File: src/rtl/uart_bus_master.sv
// UART command port driving a single-master 32-bit bus.
// 'W' + addr[4] + data[4] writes and answers 'K'; 'R' + addr[4] reads and
// answers with the four data bytes. A bus timeout answers 'E'.
// All multi-byte fields are MSB first.
module uart_bus_master #(
    parameter int unsigned DIVIDER = 24,
    parameter int unsigned TIMEOUT = 255
) (
    input  logic        clk,
    input  logic        rst_i,
    input  logic        rxd,
    output logic        txd,
    output logic [31:0] adr_o,
    output logic [31:0] dat_o,
    input  logic [31:0] dat_i,
    output logic [3:0]  sel_o,
    output logic        we_o,
    output logic        stb_o,
    input  logic        ack_i
);

    localparam int unsigned CntW = (DIVIDER < 1) ? 1 : $clog2(DIVIDER + 1);
    localparam logic [CntW-1:0] BitLast = CntW'(DIVIDER);
    localparam logic [CntW-1:0] BitHalf = CntW'(DIVIDER >> 1);
    localparam logic [CntW-1:0] CntOne  = CntW'(1);
    localparam logic [8:0]      WaitLast = 9'(TIMEOUT);

    localparam logic [7:0] CmdWrite = 8'h57;
    localparam logic [7:0] CmdRead  = 8'h52;
    localparam logic [7:0] RespOk   = 8'h4B;
    localparam logic [7:0] RespErr  = 8'h45;

    typedef enum logic [1:0] {RxIdle, RxStart, RxData, RxStop} rx_state_e;
    typedef enum logic {TxIdle, TxSend} tx_state_e;
    typedef enum logic [2:0] {StIdle, StAddr, StWdata, StBus, StRdlat, StResp} state_e;

    // ---------------------------------------------------------------------
    // rxd synchronizer
    // ---------------------------------------------------------------------
    logic rxd_meta_q, rxd_sync_q;

    // Two-flop synchronizer, preset to the idle-high line level.
    always_ff @(posedge clk) begin
        if (rst_i) begin
            rxd_meta_q <= 1'b1;
            rxd_sync_q <= 1'b1;
        end else begin
            rxd_meta_q <= rxd;
            rxd_sync_q <= rxd_meta_q;
        end
    end

    // ---------------------------------------------------------------------
    // Receiver
    // ---------------------------------------------------------------------
    rx_state_e       rx_state_q, rx_state_d;
    logic [CntW-1:0] rx_cnt_q, rx_cnt_d;
    logic [2:0]      rx_bit_q, rx_bit_d;
    logic [7:0]      rx_shift_q, rx_shift_d;
    logic            rx_valid_q, rx_valid_d;

    // Receiver state register.
    always_ff @(posedge clk) begin
        if (rst_i) begin
            rx_state_q <= RxIdle;
            rx_cnt_q   <= '0;
            rx_bit_q   <= '0;
            rx_shift_q <= '0;
            rx_valid_q <= 1'b0;
        end else begin
            rx_state_q <= rx_state_d;
            rx_cnt_q   <= rx_cnt_d;
            rx_bit_q   <= rx_bit_d;
            rx_shift_q <= rx_shift_d;
            rx_valid_q <= rx_valid_d;
        end
    end

    // Receiver next state: mid-bit sampling, glitch rejection, stop-bit check.
    always_comb begin
        rx_state_d = rx_state_q;
        rx_cnt_d   = rx_cnt_q;
        rx_bit_d   = rx_bit_q;
        rx_shift_d = rx_shift_q;
        rx_valid_d = 1'b0;
        unique case (rx_state_q)
            RxIdle: begin
                if (!rxd_sync_q) begin
                    rx_state_d = RxStart;
                    rx_cnt_d   = BitHalf;
                end
            end
            RxStart: begin
                if (rx_cnt_q != '0) begin
                    rx_cnt_d = rx_cnt_q - CntOne;
                end else if (rxd_sync_q) begin
                    rx_state_d = RxIdle;
                end else begin
                    rx_state_d = RxData;
                    rx_cnt_d   = BitLast;
                    rx_bit_d   = '0;
                end
            end
            RxData: begin
                if (rx_cnt_q != '0) begin
                    rx_cnt_d = rx_cnt_q - CntOne;
                end else begin
                    rx_shift_d = {rxd_sync_q, rx_shift_q[7:1]};
                    rx_cnt_d   = BitLast;
                    if (rx_bit_q == 3'd7) begin
                        rx_state_d = RxStop;
                    end else begin
                        rx_bit_d = rx_bit_q + 3'd1;
                    end
                end
            end
            RxStop: begin
                if (rx_cnt_q != '0) begin
                    rx_cnt_d = rx_cnt_q - CntOne;
                end else begin
                    rx_state_d = RxIdle;
                    // A low stop bit is a framing error: drop the byte.
                    rx_valid_d = rxd_sync_q;
                end
            end
            default: rx_state_d = RxIdle;
        endcase
    end

    // ---------------------------------------------------------------------
    // Transmitter
    // ---------------------------------------------------------------------
    tx_state_e       tx_state_q, tx_state_d;
    logic [CntW-1:0] tx_cnt_q, tx_cnt_d;
    logic [3:0]      tx_bit_q, tx_bit_d;
    logic [9:0]      tx_shift_q, tx_shift_d;
    logic            tx_ready;
    logic            tx_load;
    logic [7:0]      tx_byte;

    // Ready while idle and also in the final clock of a stop bit, so the next
    // frame can start with no gap.
    assign tx_ready = (tx_state_q == TxIdle) || ((tx_cnt_q == '0) && (tx_bit_q == 4'd9));
    assign txd      = (tx_state_q == TxSend) ? tx_shift_q[0] : 1'b1;

    // Transmitter state register.
    always_ff @(posedge clk) begin
        if (rst_i) begin
            tx_state_q <= TxIdle;
            tx_cnt_q   <= '0;
            tx_bit_q   <= '0;
            tx_shift_q <= '1;
        end else begin
            tx_state_q <= tx_state_d;
            tx_cnt_q   <= tx_cnt_d;
            tx_bit_q   <= tx_bit_d;
            tx_shift_q <= tx_shift_d;
        end
    end

    // Transmitter next state: load a 10-bit frame, shift one bit per period.
    always_comb begin
        tx_state_d = tx_state_q;
        tx_cnt_d   = tx_cnt_q;
        tx_bit_d   = tx_bit_q;
        tx_shift_d = tx_shift_q;
        if (tx_load) begin
            tx_state_d = TxSend;
            tx_shift_d = {1'b1, tx_byte, 1'b0};
            tx_cnt_d   = BitLast;
            tx_bit_d   = '0;
        end else if (tx_state_q == TxSend) begin
            if (tx_cnt_q != '0) begin
                tx_cnt_d = tx_cnt_q - CntOne;
            end else if (tx_bit_q == 4'd9) begin
                tx_state_d = TxIdle;
            end else begin
                tx_shift_d = {1'b1, tx_shift_q[9:1]};
                tx_bit_d   = tx_bit_q + 4'd1;
                tx_cnt_d   = BitLast;
            end
        end
    end

    // ---------------------------------------------------------------------
    // Command FSM and bus master
    // ---------------------------------------------------------------------
    state_e      state_q, state_d;
    logic [1:0]  byte_cnt_q, byte_cnt_d;
    logic        is_write_q, is_write_d;
    logic [31:0] adr_q, adr_d;
    logic [31:0] wdat_q, wdat_d;
    logic        stb_q, stb_d;
    logic        we_q, we_d;
    logic [3:0]  sel_q, sel_d;
    logic [8:0]  wait_cnt_q, wait_cnt_d;
    logic [31:0] resp_buf_q, resp_buf_d;
    logic [2:0]  resp_left_q, resp_left_d;

    assign adr_o = adr_q;
    assign dat_o = wdat_q;
    assign sel_o = sel_q;
    assign we_o  = we_q;
    assign stb_o = stb_q;

    // Command FSM and bus register state.
    always_ff @(posedge clk) begin
        if (rst_i) begin
            state_q     <= StIdle;
            byte_cnt_q  <= '0;
            is_write_q  <= 1'b0;
            adr_q       <= '0;
            wdat_q      <= '0;
            stb_q       <= 1'b0;
            we_q        <= 1'b0;
            sel_q       <= '0;
            wait_cnt_q  <= '0;
            resp_buf_q  <= '0;
            resp_left_q <= '0;
        end else begin
            state_q     <= state_d;
            byte_cnt_q  <= byte_cnt_d;
            is_write_q  <= is_write_d;
            adr_q       <= adr_d;
            wdat_q      <= wdat_d;
            stb_q       <= stb_d;
            we_q        <= we_d;
            sel_q       <= sel_d;
            wait_cnt_q  <= wait_cnt_d;
            resp_buf_q  <= resp_buf_d;
            resp_left_q <= resp_left_d;
        end
    end

    // Command parsing, bus cycle with timeout, and response sequencing.
    always_comb begin
        state_d     = state_q;
        byte_cnt_d  = byte_cnt_q;
        is_write_d  = is_write_q;
        adr_d       = adr_q;
        wdat_d      = wdat_q;
        stb_d       = stb_q;
        we_d        = we_q;
        sel_d       = sel_q;
        wait_cnt_d  = wait_cnt_q;
        resp_buf_d  = resp_buf_q;
        resp_left_d = resp_left_q;
        tx_load     = 1'b0;
        tx_byte     = resp_buf_q[31:24];
        unique case (state_q)
            StIdle: begin
                if (rx_valid_q && ((rx_shift_q == CmdWrite) || (rx_shift_q == CmdRead))) begin
                    state_d    = StAddr;
                    is_write_d = (rx_shift_q == CmdWrite);
                    byte_cnt_d = '0;
                end
            end
            StAddr: begin
                if (rx_valid_q) begin
                    adr_d = {adr_q[23:0], rx_shift_q};
                    if (byte_cnt_q == 2'd3) begin
                        byte_cnt_d = '0;
                        if (is_write_q) begin
                            state_d = StWdata;
                        end else begin
                            state_d    = StBus;
                            stb_d      = 1'b1;
                            sel_d      = 4'b1111;
                            we_d       = 1'b0;
                            wait_cnt_d = '0;
                        end
                    end else begin
                        byte_cnt_d = byte_cnt_q + 2'd1;
                    end
                end
            end
            StWdata: begin
                if (rx_valid_q) begin
                    wdat_d = {wdat_q[23:0], rx_shift_q};
                    if (byte_cnt_q == 2'd3) begin
                        byte_cnt_d = '0;
                        state_d    = StBus;
                        stb_d      = 1'b1;
                        sel_d      = 4'b1111;
                        we_d       = 1'b1;
                        wait_cnt_d = '0;
                    end else begin
                        byte_cnt_d = byte_cnt_q + 2'd1;
                    end
                end
            end
            StBus: begin
                if (ack_i) begin
                    stb_d = 1'b0;
                    sel_d = '0;
                    we_d  = 1'b0;
                    if (is_write_q) begin
                        state_d     = StResp;
                        resp_buf_d  = {RespOk, 24'h0};
                        resp_left_d = 3'd1;
                    end else begin
                        state_d = StRdlat;
                    end
                end else if (wait_cnt_q == WaitLast) begin
                    stb_d       = 1'b0;
                    sel_d       = '0;
                    we_d        = 1'b0;
                    state_d     = StResp;
                    resp_buf_d  = {RespErr, 24'h0};
                    resp_left_d = 3'd1;
                end else begin
                    wait_cnt_d = wait_cnt_q + 9'd1;
                end
            end
            StRdlat: begin
                // Responder presents read data the clock after its ack.
                resp_buf_d  = dat_i;
                resp_left_d = 3'd4;
                state_d     = StResp;
            end
            StResp: begin
                if (resp_left_q != '0) begin
                    if (tx_ready) begin
                        tx_load     = 1'b1;
                        resp_buf_d  = {resp_buf_q[23:0], 8'h00};
                        resp_left_d = resp_left_q - 3'd1;
                    end
                end else if (tx_state_q == TxIdle) begin
                    state_d = StIdle;
                end
            end
            default: state_d = StIdle;
        endcase
    end

endmodule
File: config.mk
export PLATFORM = asap7
export DESIGN_NAME = uart_bus_master
export DESIGN_NICKNAME = d
export VERILOG_FILES = /design/src/rtl/uart_bus_master.sv
export SDC_FILE = /design/constraint.sdc
export NUM_CORES = 1
export LEC_CHECK = 0
export BUFFER_PORTS_ARGS = -buffer_cell BUFx2_ASAP7_75t_R
export CORE_MARGIN = 2
export CORE_UTILIZATION = 41
export CORNER = TC
export CTS_BUF_LIST = BUFx4_ASAP7_75t_R
export CTS_CLUSTER_SIZE = 25
export DETAILED_ROUTE_END_ITERATION = 10
export PLACE_DENSITY_LB_ADDON = 0.2
export SLEW_MARGIN = 40
export SYNTH_ARGS = -nofsm -noshare
export SYNTH_HDL_FRONTEND = slang
export SYNTH_SLANG_ARGS = --single-unit
File: constraint.sdc
# times in ps, capacitances in fF
create_clock -name clk -period 380 [get_ports clk]
set_input_delay 19 -clock clk [delete_from_list [all_inputs] [get_ports clk]]
set_output_delay 19 -clock clk [all_outputs]
set_load 10 [all_outputs]
# [Word-level counts from Yosys, hierarchy flattened]
# Index checks and enable logic that the tools add are counted.
[totals] output_inout_bits=71 register_bits=160 input_bits=36 elab_cells=201
[classes] add_sub_neg=7 muxes=90 n_bitwise=5 reduce_logical=34 eq_ne=42
[op_table] operator="32-bit 2-to-1 mux" count=5
[op_table] operator="9-bit 2-to-1 mux" count=11
[op_table] operator="32-bit case mux with 3 select lines" count=1
[op_table] operator="3-bit 2-to-1 mux" count=18
[op_table] operator="5-bit 2-to-1 mux" count=9
[op_table] operator="2-bit inequality test, second input constant" count=22
[op_table] operator="4-bit 2-to-1 mux" count=7
[op_table] operator="9-bit case mux with 3 select lines" count=1
[op_table] operator="1-bit 2-to-1 mux" count=20
[op_table] operator="5-bit case mux with 4 select lines" count=1
[op_table] operator="2-bit 2-to-1 mux" count=9
[op_table] operator="3-bit case mux with 6 select lines" count=1
[op_table] operator="8-bit by 7-bit equality test with 1-bit output, second input constant" count=2
[op_table] operator="8-bit AND reduction" count=2
[op_table] operator="5-bit AND reduction" count=3
[op_table] operator="4-bit case mux with 3 select lines" count=1
[op_table] operator="2-bit AND reduction" count=6
[op_table] operator="3-bit AND reduction" count=4
[op_table] operator="5-bit nonzero test" count=2
[op_table] operator="5-bit by 1-bit subtractor with 5-bit output, second input constant" count=2
[op_table] operator="9-bit by 1-bit adder with 9-bit output, second input constant" count=1
[op_table] operator="3-bit equality test, second input constant" count=3
[op_table] operator="9-bit by 8-bit equality test with 1-bit output, second input constant" count=1
[op_table] operator="3-bit inequality test, second input constant" count=3
[op_table] operator="27 further kinds" count=43

# [Longest topological paths before layout]
# Gate-level depths: netlist of run 1.
[depth] word_depth=8 mapped_depth=8 depth_no_buf=5

# [Worst setup path after synthesis of run 1]
# No wires, ideal clock.
[synth_timing] path_kind="reg2reg" start="register wait_cnt_q[1]" end="register resp_buf_q[25]" period_less_slack_ps=319.1 t_required_ps=358.9 setup_time_ps=21.1 slack_ps=60.9 n_path_buf=2 path_stages_with_launch=8 arrival_time_ps=298.0 cell_sequence="DFFHQNx1 OR4x2 OR4x1 OA211x2 BUFx6f BUFx6f OR4x1 OAI21x1"
[synth_between] elab_chain_cells=3
[synth_lines] item="start: declaration" line="196" text="logic [8:0] wait_cnt_q, wait_cnt_d;"
[synth_lines] item="start signal: assignment" line="229" text="wait_cnt_q <= wait_cnt_d;"
[synth_lines] item="9-bit by 8-bit equality test with 1-bit output" line="304" text="end else if (wait_cnt_q == WaitLast) begin"
[synth_lines] item="3-bit inequality test (no source line)"
[synth_lines] item="5-bit AND reduction (no source line)"
[synth_lines] item="end signal: assignment" line="230" text="resp_buf_q <= resp_buf_d;"
[synth_lines] item="end: declaration" line="197" text="logic [31:0] resp_buf_q, resp_buf_d;"
# No other way between the ends.
# A chain may end at the register's enable or synchronous reset.

# [Final worst setup path of run 1]
[layout_timing] start="register wait_cnt_q[1]" end="register resp_buf_q[28]"
# Same word-level chain as after synthesis.

==> impl_metrics.ini, run 1 <==
[die]
start_util = 0.418
die_area_um2 = 418
core_um2 = 265
die_h_um = 20.4
ioPinCount = 107
rows = 60
die_x_um = 20.4

[sta]
fin_crit_sh = 0.940
worst_hold_slack_ps = 3.56
relSlewSlack = 0.437
fin_setup_tns_ps = 0
drv_slew = 0
rsz0062_at_grt = false
fmaxAchievable_mhz = 2800
skew_ps = 6.83
period_minus_slack_ps = 357
setup_ws_ps = 22.9
setup_violations = 0
final_hold_viol_count = 0
max_slew.worst_pin.slew_ps = 180

[logic_synthesis]
async_flop_share = 0
synth_cells = 867
syn_nets = 903
synth.distinct_cells = 36
synth_area_um2 = 111
ys.flop_type = DFFHQNx1
synth_area_leaders = DFFHQNx1 41%, OA211x2 9.6%, NAND2x1 7.0%, AO21x1 6.5%, INVx1 5.2%
yosysMostFrequentCell = DFFHQNx1
yosysTopAreaCellShare = 0.410
yosys.area.top_type = DFFHQNx1
synth-seq-cells = 156
yosysSeqAreaShare = 0.410
ys_warn_count = 1
avgSynthCellArea_um2 = 0.128
synth_common_cells = 156 x DFFHQNx1, 131 x INVx1, 91 x OA211x2, 89 x NAND2x1, 82 x AO21x1

[cts]
numCtsBuffers = 17
clk_latency_ps = 78
cts-resized-gates = 0
cts_setup_buffers = 0
htreeDepth = 4
clock-sinks = 156
clockRootBuffer = BUFx4
cts_max_path_buffers = 2
cts_tree = done
clkTransAtPathRegs_ps = 30

[worst_hold_path]
hold_depth = 5
hold_path.class = input pin to register

[global_route]
grt_max_degree = 78
grt_pass1_vias = 7206
track_usage = 0.0636
grt-busiest-layer = M2
use_m4 = 0.0199
globalRoutem3Util = 0.119
grt_pass1_wl_mm = 3.57
grt-ovfl-total = 0
m2_usage = 0.156

[cells_and_area]
num-fill-cells = 1389
utilization = 0.484
final_cell_area_um2 = 128
diodes = 0
drive_gt1_frac = 0.406
area_delta_synth_final_pct = 15.6
final_nets = 1040

[power_and_ir_drop]
netSwitchingPower_w = 0.000244
seq_power_share = 0.564
power.density_nw_per_um2 = 6730
leakage_nw = 128
clkPwrFrac = 0.382
pwr-share-comb = 0.054
internal-power_w = 0.000618
ir_drop_v = 0.00286
swShare = 0.283

[routing]
firstDrtPassIters = 4
routedWlPerCell_um = 1.96
num_vias = 7942
drtIter0Drc = 264
route.detailed.drc = 0
detail-route-antenna-nets = 0
drt_wl_total_mm = 2.22
via_per_inst = 6.99

[critical_path]
crit_required_ps = 453
start_kind = register
cp_max_fo = 17
reg2reg_depth = 6
crit_arrival_ps = 430
crit_type = register to register
slowest_delay_ps = 72
crit_chain = OR4x2 -> OR4x1 -> OA211x2 -> BUFx3 -> OR3x1 -> OA211x2
crit_path_end_kind = register
slowest_stage = DFFHQNx1
crit_top_cell = OA211x2

[placed_design]
io_buffers = 106
placed_cell_area_um2 = 119
gp_congestion = 0.548
pre_cts_slack_ps = 31.1
hpwlAfterDp_mm = 1.48

[job]
maxCapViolations = 0

[status]
outcome = finished clean
-- layout make-up --
type                       instances  area, um^2  area share
inverter                         131        5.74      0.0448
timing repair buffer             185        14.0       0.110
tap                              120        3.50      0.0273
sequential                       156        45.5       0.355
clock inverter                    15        3.21      0.0250
multi-input combinational        513        54.4       0.425
clock buffer                      17        1.74      0.0135
-- stage by stage --
| stage | total power (W) | std cells |
|---|---|---|
| 2_1_floorplan | 0.000537 | 867 |
| 3_3_place_gp | 0.000546 | 1044 |
| 3_5_place_dp | 0.000546 | 1044 |
| 4_1_cts | 0.000867 | 1137 |
| 5_1_grt | 0.000885 | 1137 |
| 6_report | 0.000862 | 1137 |
-- flip-flops by register name, indices dropped and copies added, names as in the netlist, 2 cells and up --
name	count
tx_cnt_q	5
rx_bit_q	3
rx_cnt_q	5
resp_buf_q	32
rx_state_q	2
tx_bit_q	4
rx_shift_q	8
dat_o	32
adr_o	32
state_q	3
resp_left_q	3
tx_shift_q	9
wait_cnt_q	9
byte_cnt_q	2
-- power by group through the flow --
stage                     sequential, W  clock, W  combinational [W]
after detailed placement       0.000508         0          0.0000378
after global routing           0.000486  0.000350          0.0000492
final                          0.000486  0.000329          0.0000467
after floorplan                0.000507         0          0.0000299
after global placement         0.000508         0          0.0000379
after CTS                      0.000486  0.000334          0.0000467
-- layout by cell type, fill, tap and decap left out, drive strengths merged, types with 22 or more instances in the layout --
| cell | instances |
|---|---|
| DFFHQN | 156 |
| BUF | 202 |
| AO21 | 82 |
| OA21 | 44 |
| NAND2 | 89 |
| INV | 139 |
| OA211 | 91 |
| AND2 | 24 |
| AOI211 | 24 |
| NOR2 | 25 |
| AND3 | 22 |
-- worst paths after layout --
path / start / slack (ps) / end
setup / recovery: wait_cnt_q[1] / 23 / resp_buf_q[28]
hold / removal: dat_i[24] / 4 / resp_buf_q[24]
setup reg to reg: wait_cnt_q[1] / 23 / resp_buf_q[28]
hold reg to reg: rxd_meta_q / 45 / rxd_sync_q
-- metal layers --
| metal | part of all wire | wire length, um |
|---|---|---|
| M7 | 0 | 0 |
| M6 | 0 | 0 |
| M5 | 0.029 | 64 |
| M4 | 0.076 | 169 |
| M3 | 0.45 | 1000 |
| M2 | 0.44 | 985 |
-- worst max-delay path, delay by kind of cell (launching register included) --
kind | cells | cell delay, ps
AO/OA/AOI/OAI | 2 | 90
buffers and inverters | 1 | 44
flip-flops | 1 | 72
AND/OR/NAND/NOR | 3 | 143
-- kinds of logic (layout without fill, tap and decap cells) --
logic type	count (synthesis)	count (layout)	share of synthesized area
xor+xnor	8	8	0.0116
compound gates	286	286	0.295
buf+inv	198	348	0.0985
flops	156	156	0.410
simple gates	218	218	0.183
fa+ha+maj	1	1	0.00118
-- what timing repair did --
| action | CTS | global route |
|---|---|---|
| hold buffers | 61 | 0 |
| setup endpoints to repair | 0 | 0 |
| hold endpoints to repair | 37 | 0 |
No activity file was read; power rests on OpenSTA's default activity.
==> run 2, diff against run 1 <==
--- a/config.mk
+++ b/config.mk
@@ -9,7 +9,6 @@
 export CORE_MARGIN = 2
 export CORE_UTILIZATION = 41
 export CORNER = TC
-export CTS_BUF_LIST = BUFx4_ASAP7_75t_R
 export CTS_CLUSTER_SIZE = 25
 export DETAILED_ROUTE_END_ITERATION = 10
 export PLACE_DENSITY_LB_ADDON = 0.2
==> run 2 against run 1 <==
Net effect:
- register-to-register slack lost 8 ps
- utilization grew 1.3 points
- sequential share of layout area is 0.92 points lower
- global-route usage barely moved
- sequential power grew 0.8%
- fmax decreased by 2.3%
- total power rose by 23%
- setup slack lost 8.2 ps
- clock power up 58%
- critical endpoint is now resp_buf_q[13]
- highest routed layer unchanged
==> impl_metrics.ini, run 2 (synthesis results as in run 1) <==
[cts]
clockRootBuffer = BUFx4
htreeDepth = 4
numCtsBuffers = 17
cts_tree = done
clk_latency_ps = 87
clock-sinks = 156
cts-resized-gates = 0
cts_max_path_buffers = 2
clkTransAtPathRegs_ps = 18

[sta]
fmaxAchievable_mhz = 2740
setup_violations = 0
relSlewSlack = 0.422
skew_ps = 6.88
fin_setup_tns_ps = 0
final_hold_viol_count = 0
drv_slew = 0
rsz0062_at_grt = false
max_slew.worst_pin.slew_ps = 185
fin_crit_sh = 0.961
period_minus_slack_ps = 365

[placed_design]
hpwlAfterDp_mm = 1.48
dpl.cell_count = 1044
gp_congestion = 0.548
io_buffers = 106

[routing]
routedWlPerCell_um = 1.95
detail-route-antenna-nets = 0
via_per_inst = 6.95
drtIter0Drc = 258
num_vias = 7971
route.detailed.drc = 0
firstDrtPassIters = 4
drt_wl_total_mm = 2.24

[power_and_ir_drop]
ir_drop_v = 0.00432
fin_total_pwr_w = 0.00106
leakage_nw = 134
power.density_nw_per_um2 = 8040

[die]
rows = 60
die_x_um = 20.4
die_area_um2 = 418
start_util = 0.418
ioPinCount = 107
core_um2 = 265
die_h_um = 20.4

[cells_and_area]
layout_common_cells = 177 x BUFx2, 155 x DFFHQNx1, 130 x INVx1, 91 x OA211x2, 89 x NAND2x1
utilization = 0.496
num-fill-cells = 1378
final_common_cell = BUFx2
diodes = 0
area_delta_synth_final_pct = 18.7
final_cells = 1147
final_nets = 1050
drive_gt1_frac = 0.412

[critical_path]
start_kind = register
crit_chain = INVx1 -> AND4x1 -> AOI221x1 -> BUFx6f -> NOR2x2 -> BUFx6f -> AOI211x1 -> BUFx2
crit_type = register to register
crit_path_end_kind = register
crit_required_ps = 461
slowest_stage = DFFHQNx2
cp_max_fo = 30
crit_top_cell = BUFx6f
crit_arrival_ps = 446
slowest_delay_ps = 84

[status]
outcome = finished clean

[worst_hold_path]
hold_path.class = input pin to register

[global_route]
grt_pass1_vias = 7203
track_usage = 0.0640
grt_max_degree = 78
grt_pass1_wl_mm = 3.58
grt-ovfl-total = 0

[job]
maxCapViolations = 0
run 2: changes by cell type in the layout (fill, tap and decap cells not counted):
cell / delta
BUFx4: -16
INVx4: -3
BUFx24: +3
BUFx10: +16
BUFx2: +10
run 2: cell type report:
| class | count | area, um^2 | area share |
|---|---|---|---|
| repair buffers | 195 | 14.8 | 0.112 |
| multi-input cells | 513 | 54.4 | 0.414 |
| clock inverters | 12 | 2.95 | 0.0224 |
| clock buffers | 20 | 4.68 | 0.0356 |
| flip-flops and latches | 156 | 45.5 | 0.346 |
| well taps | 120 | 3.50 | 0.0266 |
| inverters | 131 | 5.74 | 0.0437 |
run 2: through the flow:
| stage | area (um^2) | setup slack [ps] | hold slack [ps] |
|---|---|---|---|
| 3_3_place_gp | 119 | 33.1 | 46.0 |
| 6_report | 132 | 14.7 | 4.55 |
| 5_1_grt | 132 | 2.18 | 1.65 |
| 2_1_floorplan | 111 | 60.9 | 29.1 |
| 3_5_place_dp | 119 | 31.1 | 46.0 |
| 4_1_cts | 132 | 20.0 | 2.78 |
run 2: final timing paths:
path	cells after the start	start	endpoint	slack (ps)
max	8	state_q[0]	resp_buf_q[13]	15
min	6	dat_i[25]	resp_buf_q[25]	5
max reg2reg	8	state_q[0]	resp_buf_q[13]	15
min reg2reg	1	rxd_meta_q	rxd_sync_q	46
run 2: timing repair:
item	in CTS	in global routing
hold buffers	71	0
setup buffers	0	0
endpoints found under the hold margin	41	0
setup endpoints to repair	0	0
run 2: power breakdown:
part | internal [W] | leakage, nW | switching (W) | total, W
Sequential | 0.000487 | 34.1 | 0.00000231 | 0.000490
Combinational | 0.0000240 | 90.9 | 0.0000228 | 0.0000469
Clock | 0.000288 | 9.20 | 0.000232 | 0.000521
run 2: layer usage:
layer  routed length, um  track usage
M2                   995        0.158
M3                  1010        0.119
M4                   161       0.0198
M5                    64       0.0164
M6                     0            0
M7                     0            0
run 2: worst max-delay path, delay by kind of cell, from the launching register on:
kind                   cells  cell delay (ps)
AOI/OAI and AO/OA          2               47
DFF                        1               84
buffers and inverters      4              132
and+or+nand+nor            2               86
==> run 3, diff against run 2 <==
--- a/config.mk
+++ b/config.mk
@@ -5,9 +5,10 @@
 export SDC_FILE = /design/constraint.sdc
 export NUM_CORES = 1
 export LEC_CHECK = 0
+export ABC_AREA = 1
 export BUFFER_PORTS_ARGS = -buffer_cell BUFx2_ASAP7_75t_R
 export CORE_MARGIN = 2
-export CORE_UTILIZATION = 41
+export CORE_UTILIZATION = 55
 export CORNER = TC
 export CTS_CLUSTER_SIZE = 25
 export DETAILED_ROUTE_END_ITERATION = 10
==> run 3 against run 2 <==
Net effect:
- first-iteration DRC count shrank 10%
- largest cell class unchanged
- final cell count is 4.6% higher
- non-clock buffer count rose by 7
- final area rose by 4.6%
- sequential share of layout area is 1.5 points lower
- fmax grew 5.6%
- largest power group is now registers
==> impl_metrics.ini, run 3 <==
[logic_synthesis]
ys_warn_count = 1
yosysMostFrequentCell = DFFHQNx1
synth_area_leaders = DFFHQNx1 39%, OA21x2 8.3%, AOI21x1 8.1%, NAND2x1 6.8%, OAI21x1 6.3%
yosys.area.top_type = DFFHQNx1
synth_fa_ha_area_frac = 0
synth-seq-cells = 156
syn_nets = 953
synth-xor-area-share = 0.0163
async_flop_share = 0
yosysTopAreaCellShare = 0.386
synth_cells = 917
synth.distinct_cells = 36
avgSynthCellArea_um2 = 0.129
synth-compound-area-share = 0.307
ys.flop_type = DFFHQNx1
synth_area_um2 = 118
synth_common_cells = 156 x DFFHQNx1, 154 x INVx1, 96 x OA21x2, 91 x NAND2x1, 82 x AOI21x1
synth_comb_area_leader = compound AO/OA/AOI/OAI gates
yosys.area_share.simple = 0.179
yosysSeqAreaShare = 0.386

[global_route]
grt_pass1_vias = 7324
track_usage = 0.0744
grt-ovfl-total = 0
grt_pass1_wl_mm = 3.45
grt_max_degree = 67

[die]
rows = 53
die_area_um2 = 347
die_h_um = 18.6
ioPinCount = 107
core_um2 = 209
die_x_um = 18.6
start_util = 0.565

[sta]
fin_crit_sh = 0.910
fmaxAchievable_mhz = 2890
fin_setup_tns_ps = 0
relSlewSlack = 0.523
setup_ws_ps = 34.2
period_minus_slack_ps = 346
drv_slew = 0
final_hold_viol_count = 0
setup_violations = 0
rsz0062_at_grt = false
max_slew.worst_pin.slew_ps = 153
skew_ps = 6.34

[routing]
wl_m2_um = 915
detail-route-antenna-nets = 0
dr_wl_m4_um = 151
wl_m3_um = 979
firstDrtPassIters = 6
route.detailed.drc = 0
routedWlPerCell_um = 1.75
drt_wl_total_mm = 2.10
num_vias = 7920
drtIter0Drc = 231
via_per_inst = 6.60

[cells_and_area]
multi_input_area_um2 = 59.2
diodes = 0
area_delta_synth_final_pct = 16.7
final_nets = 1117
final_cell_area_um2 = 138
num-fill-cells = 1016
final_common_cell = BUFx2
layout_common_cells = 188 x BUFx2, 156 x DFFHQNx1, 153 x INVx1, 96 x OA21x2, 91 x NAND2x1
seqCellArea_um2 = 45.5
drive_gt1_frac = 0.379

[power_and_ir_drop]
pwr-share-comb = 0.193
internal-power_w = 0.000855
clkPwrFrac = 0.393
ir_drop_v = 0.00332
leakage_nw = 137
netSwitchingPower_w = 0.000405
swShare = 0.321
fin_total_pwr_w = 0.00126
power.density_nw_per_um2 = 9160
seq_power_share = 0.413

[placed_design]
hpwlAfterDp_mm = 1.39
io_buffers = 106
gp_congestion = 0.550
placed_cell_area_um2 = 125
pre_cts_slack_ps = 61.3

[critical_path]
crit_path_end_kind = register
critPathBufInv = 5
slowest_stage = DFFHQNx1
crit_required_ps = 453
crit_family = buffers and inverters
crit_arrival_ps = 419
cp_max_fo = 35
start_kind = register
crit_chain = INVx4 -> AND3x4 -> INVx11 -> NAND2x2 -> INVx2 -> OAI21x1 -> INVx11 -> OAI21x1 -> AOI21x1 -> BUFx2
crit_type = register to register
slowest_delay_ps = 87

[cts]
cts_max_path_buffers = 2
htreeDepth = 4
numCtsBuffers = 17
clock-sinks = 156
clkTransAtPathRegs_ps = 18
clk_latency_ps = 87
cts_tree = done
clockRootBuffer = BUFx4

[status]
outcome = finished clean

[worst_hold_path]
hold_path.class = input pin to register

[job]
maxCapViolations = 0
[run 3: changes by cell type after synthesis, sizes merged, moves of 11 or more]
cell	delta
OA211	-58
AOI21	+69
OAI21	+57
AO221	-11
INV	+31
AND3	-12
AOI211	-24
OR3	-12
NAND3	+26
AO22	+21
AO21	-63
NOR2	+19
OA21	+52
[run 3: path summary, 6_finish.rpt]
path              startpoint             to  slack (ps)  cells past startpoint
setup / recovery  state_q[0]  resp_buf_q[4]          34                     10
hold / removal         ack_i  wait_cnt_q[8]           3                      5
setup reg to reg  state_q[0]  resp_buf_q[4]          34                     10
hold reg to reg   rxd_meta_q     rxd_sync_q          46                      1
[run 3: cell families after synthesis]
| kind of cell | after synthesis |
|---|---|
| flip-flops | 156 |
| AO/OA/AOI/OAI | 322 |
| AND/OR/NAND/NOR | 208 |
| buffers and inverters | 219 |
| XOR/XNOR | 12 |
[run 3: worst min-delay path, delay by kind of cell]
| family | cells | cell delay (ps) |
|---|---|---|
| buffers and inverters | 3 | 58 |
| AO/OA/AOI/OAI | 1 | 9 |
| AND/OR/NAND/NOR | 1 | 16 |
[run 3: final cells by class]
| class | instances | share of cell area |
|---|---|---|
| multi-input combinational | 542 | 0.431 |
| clock buffer | 21 | 0.0332 |
| timing repair buffer | 202 | 0.111 |
| inverter | 162 | 0.0549 |
| clock inverter | 11 | 0.0173 |
| sequential | 156 | 0.331 |
| tap | 106 | 0.0225 |
[run 3: timing repair]
| item | in CTS | in global routing |
|---|---|---|
| hold endpoints to repair | 33 | 2 |
| resized for setup | 0 | 0 |
| setup buffers | 0 | 0 |
| endpoints found under the setup margin | 0 | 0 |
| hold buffers | 81 | 2 |
[run 3: power by group through the flow]
stage               logic, W  clock network (W)  registers (W)
floorplan           0.000232                  0       0.000531
global placement    0.000232                  0       0.000539
detailed placement  0.000233                  0       0.000539
CTS                 0.000245           0.000501       0.000521
global route        0.000256           0.000514       0.000521
finish              0.000243           0.000496       0.000521
[run 3: per-stage QoR]
stage	utilization	hold slack, ps	instances
floorplan	-	28.9	917
global placement	0.597	45.6	1085
detailed placement	0.597	45.7	1085
CTS	0.659	0.0121	1198
global route	0.659	0.228	1200
finish	0.659	3.19	1200
[run 3: routing by layer]
metal,GRT usage,vias up,part of all wire
M5,0.0170,0,0.027
M1,-,3305,-
M4,0.0266,62,0.072
M2,0.178,4259,0.44
M6,0,0,0
M3,0.142,294,0.47
M7,0,-,0
